<file path="config.mk">
export PLATFORM = asap7
export DESIGN_NAME = bus_arbiter4
export DESIGN_NICKNAME = d
export VERILOG_FILES = /design/src/rtl/bus_arbiter4.sv
export SDC_FILE = /design/constraint.sdc
export NUM_CORES = 1
export LEC_CHECK = 0
export BUFFER_PORTS_ARGS = -buffer_cell BUFx2_ASAP7_75t_R
export CORE_MARGIN = 0.5
export CORE_UTILIZATION = 49
export CORNER = TC
export CTS_CLUSTER_DIAMETER = 8
export DETAILED_ROUTE_END_ITERATION = 16
export PLACE_DENSITY_LB_ADDON = 0.25
export SLEW_MARGIN = 10
export SYNTH_ARGS = -nofsm -noshare
export SYNTH_HDL_FRONTEND = slang
export SYNTH_HIERARCHICAL = 1
export SYNTH_MINIMUM_KEEP_SIZE = 0
export SYNTH_SLANG_ARGS = --single-unit
</file>
<file path="constraint.sdc">
# times in ps, capacitances in fF
create_clock -name clock -period 460 [get_ports clock]
set_clock_uncertainty 10 [all_clocks]
set_input_delay 138 -clock clock [delete_from_list [all_inputs] [get_ports clock]]
set_output_delay 138 -clock clock [all_outputs]
set_load 3 [all_outputs]
</file>
<file path="src/rtl/bus_arbiter4.sv">
// bus_arbiter4: four-requester round-robin arbiter driving a shared data mux.
// Optional grant timeout is compiled in by defining ARBITER_TIMEOUT_EN.

// Four-channel data multiplexer shared across the codebase.
module mux4 #(
  parameter int WIDTH = 32
) (
  input  logic [WIDTH-1:0] in0,
  input  logic [WIDTH-1:0] in1,
  input  logic [WIDTH-1:0] in2,
  input  logic [WIDTH-1:0] in3,
  input  logic [1:0]       sel,
  output logic [WIDTH-1:0] out
);

  // Route the selected channel to the output.
  always_comb begin
    case (sel)
      2'd0:    out = in0;
      2'd1:    out = in1;
      2'd2:    out = in2;
      default: out = in3;
    endcase
  end

endmodule

module bus_arbiter4 #(
  parameter int WIDTH          = 32,
  parameter int TIMEOUT_CYCLES = 256
) (
  input  logic             clock,
  input  logic             reset_n,
  input  logic [3:0]       req,
  input  logic             done,
  input  logic [WIDTH-1:0] in0,
  input  logic [WIDTH-1:0] in1,
  input  logic [WIDTH-1:0] in2,
  input  logic [WIDTH-1:0] in3,
  output logic [3:0]       gnt,
  output logic [1:0]       sel,
  output logic [WIDTH-1:0] out,
  output logic             out_valid,
  output logic             timeout
);

  typedef enum logic {IDLE, GRANT} state_t;

  state_t     state, state_n;
  logic [1:0] ptr, ptr_n;
  logic [1:0] sel_n;
  logic [3:0] gnt_n;
  logic [1:0] start;
  logic [1:0] win;
  logic       found;
  logic       release_ev;
  logic       expire;

`ifdef ARBITER_TIMEOUT_EN
  logic [15:0] cnt;

  assign expire = (state == GRANT) && (cnt == 16'(TIMEOUT_CYCLES - 1));
`else
  logic unused_timeout_cfg;

  assign expire             = 1'b0;
  assign unused_timeout_cfg = ^32'(TIMEOUT_CYCLES);
`endif

  // Release detection, round-robin search and next-state selection.
  always_comb begin
    state_n    = state;
    ptr_n      = ptr;
    gnt_n      = gnt;
    sel_n      = sel;
    release_ev = (state == GRANT) && (done || !req[sel] || expire);
    // A release re-arbitrates in the same cycle, so the search must start
    // from the already-advanced pointer rather than the registered one.
    start      = release_ev ? sel + 2'd1 : ptr;
    found      = 1'b0;
    win        = start;
    for (int unsigned k = 0; k < 4; k++) begin
      if (!found && req[start + 2'(k)]) begin
        found = 1'b1;
        win   = start + 2'(k);
      end
    end
    if (release_ev) begin
      ptr_n = sel + 2'd1;
    end
    if (state == IDLE || release_ev) begin
      if (found) begin
        state_n = GRANT;
        gnt_n   = 4'b0001 << win;
        sel_n   = win;
        if (state == IDLE) begin
          ptr_n = win;
        end
      end else begin
        state_n = IDLE;
        gnt_n   = '0;
      end
    end
  end

  // State, pointer and registered grant outputs.
  always_ff @(posedge clock or negedge reset_n) begin
    if (!reset_n) begin
      state <= IDLE;
      ptr   <= '0;
      gnt   <= '0;
      sel   <= '0;
    end else begin
      state <= state_n;
      ptr   <= ptr_n;
      gnt   <= gnt_n;
      sel   <= sel_n;
    end
  end

`ifdef ARBITER_TIMEOUT_EN
  // Grant-length counter and one-cycle forced-release pulse.
  always_ff @(posedge clock or negedge reset_n) begin
    if (!reset_n) begin
      cnt     <= '0;
      timeout <= 1'b0;
    end else begin
      timeout <= expire && !done && req[sel];
      if (state_n == GRANT && (state == IDLE || release_ev)) begin
        cnt <= '0;
      end else if (state == GRANT) begin
        cnt <= cnt + 16'd1;
      end
    end
  end
`else
  assign timeout = 1'b0;
`endif

  assign out_valid = (state == GRANT);

  mux4 #(.WIDTH(WIDTH)) u_mux (
    .in0 (in0),
    .in1 (in1),
    .in2 (in2),
    .in3 (in3),
    .sel (sel),
    .out (out)
  );

endmodule

</file>
==> results of run 1 <==
==> area by class of cell <==
| class | instances | area, sq um | share of cell area |
|---|---|---|---|
| multi-input cells | 225 | 24.76 | 0.5196 |
| repair buffers | 180 | 13.46 | 0.2824 |
| inverters | 77 | 3.485 | 0.07313 |
| flip-flops and latches | 9 | 3.412 | 0.07160 |
| well taps | 62 | 1.808 | 0.03794 |
| tie cells | 10 | 0.4374 | 0.009180 |
| clock buffers | 4 | 0.2916 | 0.006120 |
==> metrics by stage <==
stage          setup slack (ps)  hold WS [ps]    util  instances
2_1_floorplan             90.03         61.15       -        345
3_3_place_gp              50.63         66.49  0.6755        563
3_5_place_dp              48.88         66.48  0.6755        563
4_1_cts                   4.638         65.93  0.6797        567
5_1_grt                 0.02542         67.26  0.6801        567
6_report                  11.52         65.91  0.6801        567
==> power groups by stage <==
stage / Combinational, mW / Clock (mW) / Sequential, mW
floorplan: 0.541 / 0 / 0.0410
global placement: 0.609 / 0 / 0.0432
detailed placement: 0.614 / 0 / 0.0437
CTS: 0.615 / 0.0170 / 0.0430
global route: 0.637 / 0.0183 / 0.0438
finish: 0.613 / 0.0171 / 0.0431
==> sequential cells by signal (all words and copies together), names as in the netlist <==
signal / cells
gnt: 4
sel: 2
ptr: 2
out_valid: 1
==> Yosys cell counts (all sizes together) <==
| cell | number | area (sq um) |
|---|---|---|
| AND2 | 8 | 0.6998 |
| AND3 | 5 | 0.4374 |
| AO21 | 11 | 0.9769 |
| AO22 | 2 | 0.2624 |
| AO221 | 2 | 0.2916 |
| AO31 | 2 | 0.4666 |
| AO32 | 5 | 0.5978 |
| AOI21 | 2 | 0.2333 |
| AOI221 | 1 | 0.2041 |
| BUF | 24 | 3.222 |
| DFFASRHQN | 9 | 3.412 |
| INV | 77 | 3.441 |
| NAND2 | 72 | 6.357 |
| NOR2 | 37 | 5.103 |
| OA21 | 4 | 0.4082 |
| OA211 | 65 | 7.582 |
| OAI21 | 2 | 0.2333 |
| OAI22 | 2 | 0.2916 |
| OR2 | 1 | 0.1750 |
| OR3 | 2 | 0.1750 |
| OR4 | 1 | 0.1021 |
| TIEHI | 1 | 0.04374 |
| TIELO | 1 | 0.04374 |
| XNOR2 | 1 | 0.1604 |
==> kinds of logic after synthesis <==
logic type / Yosys count / synth area share
xor+xnor: 1 / 0.004593
other cells: 2 / 0.002505
buf+inv: 101 / 0.1908
flops: 9 / 0.09770
compound gates: 98 / 0.3307
simple gates: 126 / 0.3737
==> tightest hold or removal path: cells and delay by family, from the launching register on <==
| kind | cells | cell delay [ps] |
|---|---|---|
| DFF | 1 | 53 |
| AOI/OAI and AO/OA | 1 | 28 |
| buffers and inverters | 1 | 10 |
==> metal layers <==
layer | vias to the layer above | global-route usage
M1 | 1427 | -
M2 | 1722 | 0.2543
M3 | 251 | 0.2226
M4 | 97 | 0.02783
M5 | 0 | 0.04149
M6 | 0 | 0
M7 | - | 0
==> final timing paths <==
kind / start / end / slack, ps
max: sel[1] / out[15] / 12
min: gnt[0] / gnt[0] / 66
max reg2reg: sel[1] / gnt[0] / 114
min reg2reg: gnt[0] / gnt[0] / 66
max in group asynchronous: reset_n / ptr[0] / 342
min in group asynchronous: reset_n / out_valid / 83
==> reports/metrics.csv, run 1 <==
stage,metric,value,unit
run_status,outcome,"finished, final reports clean",
hold_path,hold_class,reg2reg,
route,drt-pass1-iter-count,4,
worst_setup_path,crit_family,buffers and inverters,
finish,fillers,441,
place,place_hpwl,699,microns
clocking,htreeDepth,1,
worst_setup_path,crit_fanout,29,
route,ant_nets,0,
worst_setup_path,r2r.worst_path.cells,7,
worst_setup_path,critPathBufInv,3,
global_route,gr-usage-all-layers,0.1123,
route,drc,0,
yosys,synth-seq-area-share,0.09770,
die,initial_core_util,0.4984,
clocking,clock_latency,39,ps
route,highest_layer,M5,
route,routed_via_density,6.168,
power_and_ir_drop,clockPowerShare,0.025,
sta,fin_crit_sh,0.9750,
die,rows,31,
worst_setup_path,cpPeakStageDelay,81,ps
route,m3_length,390,microns
power_and_ir_drop,p_int,0.3288,mW
power_and_ir_drop,combPwrFrac,0.911,
sta,finalHoldViolations,0,
global_route,grt_remaining_overflow,0,
sta,fin_crit,448.5,ps
sta,worstMarginPinSlew,91.00,ps
die,die_area,89.13,sq um
sta,rsz0062_at_grt,no,
finish,final_cell_mix,"BUFx2, INVx1, NAND2x1, OA211x2, NOR2x2",
route,wl_per_cell,1.481,microns
clocking,cts_tree,done,
place,port_buffers,173,
global_route,grt_pass1_wl,1342,microns
route,wl_m4,94,microns
place,placed_area,47.33,sq um
worst_setup_path,critPathKind,reg2out,
yosys,synth_area,34.92,sq um
place,finalWeightedCongestion,0.5384,
worst_setup_path,cp.required,312,ps
route,wl_m2,297,microns
finish,drive_gt1_frac,0.6020,
global_route,grt_pass1_vias,3287,
finish,finalNetCount,641,
hold_path,hold_depth,2,
global_route,grt_max_degree,36,
clocking,cts_buffers,3,
clocking,cts_resized,0,
worst_setup_path,start_kind,register,
worst_setup_path,cp_data_arrival_time,300,ps
yosys,synth_cell_type_count,33,
route,drt_iter0_drc,83,
finish,diodes,0,
clocking,postCtsSetupBuffers,0,
finish,area_delta_synth_final,36.45,%
clocking,clk_pin_slew_worst_paths,19,ps
yosys,yosysWarningCount,33,
worst_setup_path,critical_path_depth,6,
die,die_h,9.441,microns
power_and_ir_drop,ir_drop,2881,uV
power_and_ir_drop,seqPwrFrac,0.064,
finish,post-route-cell-area,47.65,sq um
yosys,yosys_register_bits,9,
clocking,clockBufferDepth,2,
route,finalWirelength,840,microns
route,num_vias,3497,
power_and_ir_drop,totalPowerFinal,0.6728,mW
worst_setup_path,crit_path_end_kind,output port,
run,drv_cap,0,
finish,final_common_cell,BUFx2,
yosys,postSynthCellCount,337,
worst_setup_path,crit_chain,"INVx4, BUFx6f, NAND2x1, OA211x2, NOR2x2, BUFx2",
power_and_ir_drop,p_sw,0.3440,mW
sta,fin_setup_tns,0,ps
die,core,70.06,sq um
sta,setup-violations-final,0,
clocking,cts.sink_count,9,
sta,max_freq,2230,MHz
die,ios,175,
sta,relSlewSlack,0.7156,
die,die_w,9.441,microns
worst_setup_path,slowest_stage,DFFASRHQNx1,
clocking,clockRootBuffer,BUFx2,
power_and_ir_drop,p_leak,35.22,nW
sta,slew_violations,0,
power_and_ir_drop,sw_frac_of_total,0.5113,
power_and_ir_drop,power_density,14120,mW/mm^2
clocking,cts_hold_buffers,0,
yosys,syn_area_per_cell,0.1036,sq um
(Power assumes the default switching activity.)
==> run 2, diff against run 1 <==
SETUP_SLACK_MARGIN = 30.0   (was default)
==> reports/metrics.csv, run 2 (synthesis results as in run 1) <==
stage,metric,value,unit,change
finish,top_register,gnt,,unchanged
worst_setup_path,crit_path_end_kind,output port,,unchanged
route,drc,0,,unchanged
power_and_ir_drop,p_leak,36.11,nW,was 35.22 nW
die,initial_core_util,0.4984,,unchanged
finish,largest_register_ffs,4,,unchanged
global_route,grt_remaining_overflow,0,,unchanged
place,port_buffers,173,,unchanged
die,die_area,89.13,sq um,unchanged
sta,max_freq,2402,MHz,was 2230 MHz
route,drt_iter0_drc,69,,was 83
sta,finalHoldViolations,0,,unchanged
finish,area_delta_synth_final,38.62,%,was 36.45%
route,wl_per_cell,1.495,microns,was 1.481 microns
die,core,70.06,sq um,unchanged
die,die_h,9.441,microns,unchanged
finish,finalNetCount,650,,was 641
sta,slew_violations,0,,unchanged
worst_setup_path,start_kind,register,,unchanged
clocking,cts.sink_count,9,,unchanged
run_status,outcome,"finished, final reports clean",,unchanged
die,ios,175,,unchanged
sta,relSlewSlack,0.7142,,was 0.7156
worst_setup_path,cp.required,312,ps,about the same
place,place_hpwl,699,microns,unchanged
global_route,grt_pass1_wl,1356,microns,was 1342 microns
global_route,gr-usage-all-layers,0.1135,,was 0.1123
die,die_w,9.441,microns,unchanged
finish,diodes,0,,unchanged
sta,worstMarginPinSlew,91.47,ps,was 91.00 ps
worst_setup_path,crit_fanout,29,,unchanged
die,rows,31,,unchanged
clocking,htreeDepth,1,,unchanged
route,num_vias,3560,,"was 3,497"
clocking,cts_tree,done,,unchanged
route,routed_via_density,6.181,,was 6.168
finish,final_cell_mix,"BUFx2, INVx1, NAND2x1, OA211x2, NOR2x2",,unchanged
power_and_ir_drop,totalPowerFinal,0.6904,mW,was 0.6728 mW
clocking,clockBufferDepth,2,,unchanged
global_route,grt_pass1_vias,3313,,"was 3,287"
run,drv_cap,0,,unchanged
clocking,clockRootBuffer,BUFx2,,unchanged
sta,setup-violations-final,0,,unchanged
sta,fin_crit,416.2,ps,was 448.5 ps
sta,fin_crit_sh,0.9049,,was 0.9750
power_and_ir_drop,power_density,14260,mW/mm^2,"was 14,120 mW/mm^2"
clocking,clock_latency,39,ps,about the same
finish,reg.largest.list,"gnt x4, ptr x2, sel x2",,unchanged
global_route,grt_max_degree,36,,unchanged
hold_path,hold_class,reg2reg,,unchanged
sta,rsz0062_at_grt,no,,unchanged
worst_setup_path,critPathKind,reg2out,,unchanged
clocking,clk_pin_slew_worst_paths,19,ps,about the same
route,finalWirelength,861,microns,was 840 microns
power_and_ir_drop,ir_drop,2847,uV,was 2881 uV
route,ant_nets,0,,unchanged
place,finalWeightedCongestion,0.5384,,unchanged
finish,final_common_cell,BUFx2,,unchanged
route,drt-pass1-iter-count,4,,unchanged
worst_setup_path,cp_data_arrival_time,268,ps,was 300 ps
clocking,cts_hold_buffers,0,,unchanged
sta,fin_setup_tns,0,ps,unchanged
clocking,cts_buffers,3,,unchanged
finish,drive_gt1_frac,0.6089,,was 0.6020
==> run 2: changes by cell type in the layout (fill, tap and decap cells not counted), sizes merged <==
| cell | previous run | this run |
|---|---|---|
| INV | 77 | 78 |
| BUF | 184 | 192 |
==> run 2: where the power goes <==
| group | internal [mW] | switching (mW) |
|---|---|---|
| clock network | 0.00878 | 0.00828 |
| registers | 0.0359 | 0.00622 |
| logic | 0.297 | 0.335 |
| total | 0.341 | 0.349 |
==> run 2: layout make-up <==
class / instances / area [sq um]
well taps: 62 / 1.808
fillers: 443 / 21.65
repair buffers: 188 / 14.16
multi-input cells: 225 / 24.76
tie cells: 10 / 0.4374
clock buffers: 4 / 0.2916
flip-flops and latches: 9 / 3.412
repair inverters: 1 / 0.05832
inverters: 77 / 3.485
==> run 2: through the flow <==
stage	cell area (sq um)	hold slack, ps	util	std cells	worst slack [ps]
after CTS	47.79	65.93	0.6822	569	37.24
after global placement	47.33	66.49	0.6755	563	50.63
after detailed placement	47.33	66.48	0.6755	563	48.88
after floorplan	35.27	61.15	-	345	90.03
after global routing	48.41	67.26	0.6909	576	32.68
final	48.41	65.80	0.6909	576	43.75
==> run 2: path summary, 6_finish.rpt <==
check                      slack (ps)        end     from  depth (start not counted)
max                                44    out[15]   sel[1]                          6
min                                66     gnt[0]   gnt[0]                          2
max reg2reg                       115     gnt[0]   sel[1]                          8
min reg2reg                        66     gnt[0]   gnt[0]                          2
max in group asynchronous         342     ptr[0]  reset_n                          1
min in group asynchronous          84  out_valid  reset_n                          1
==> run 2: layer usage <==
layer / vias up / GRT usage / wire (microns)
M1: 1445 / - / -
M2: 1757 / 0.2577 / 303
M3: 261 / 0.2251 / 399
M4: 97 / 0.02783 / 100
M5: 0 / 0.04149 / 58
M6: 0 / 0 / 0
M7: - / 0 / 0
==> run 2: repair_timing <==
action	CTS	global route
gates resized for setup	2	0
gates cloned	1	0
setup endpoints to repair	32	8
setup buffers	1	7
pin swaps	0	0
==> run 2: worst max-delay path: stages (launching register included) <==
cell,delay [ps]
DFFASRHQNx1,73
INVx4,28
BUFx6f,38
NAND2x1,13
OA211x2,39
NOR2x2,11
BUFx2,23
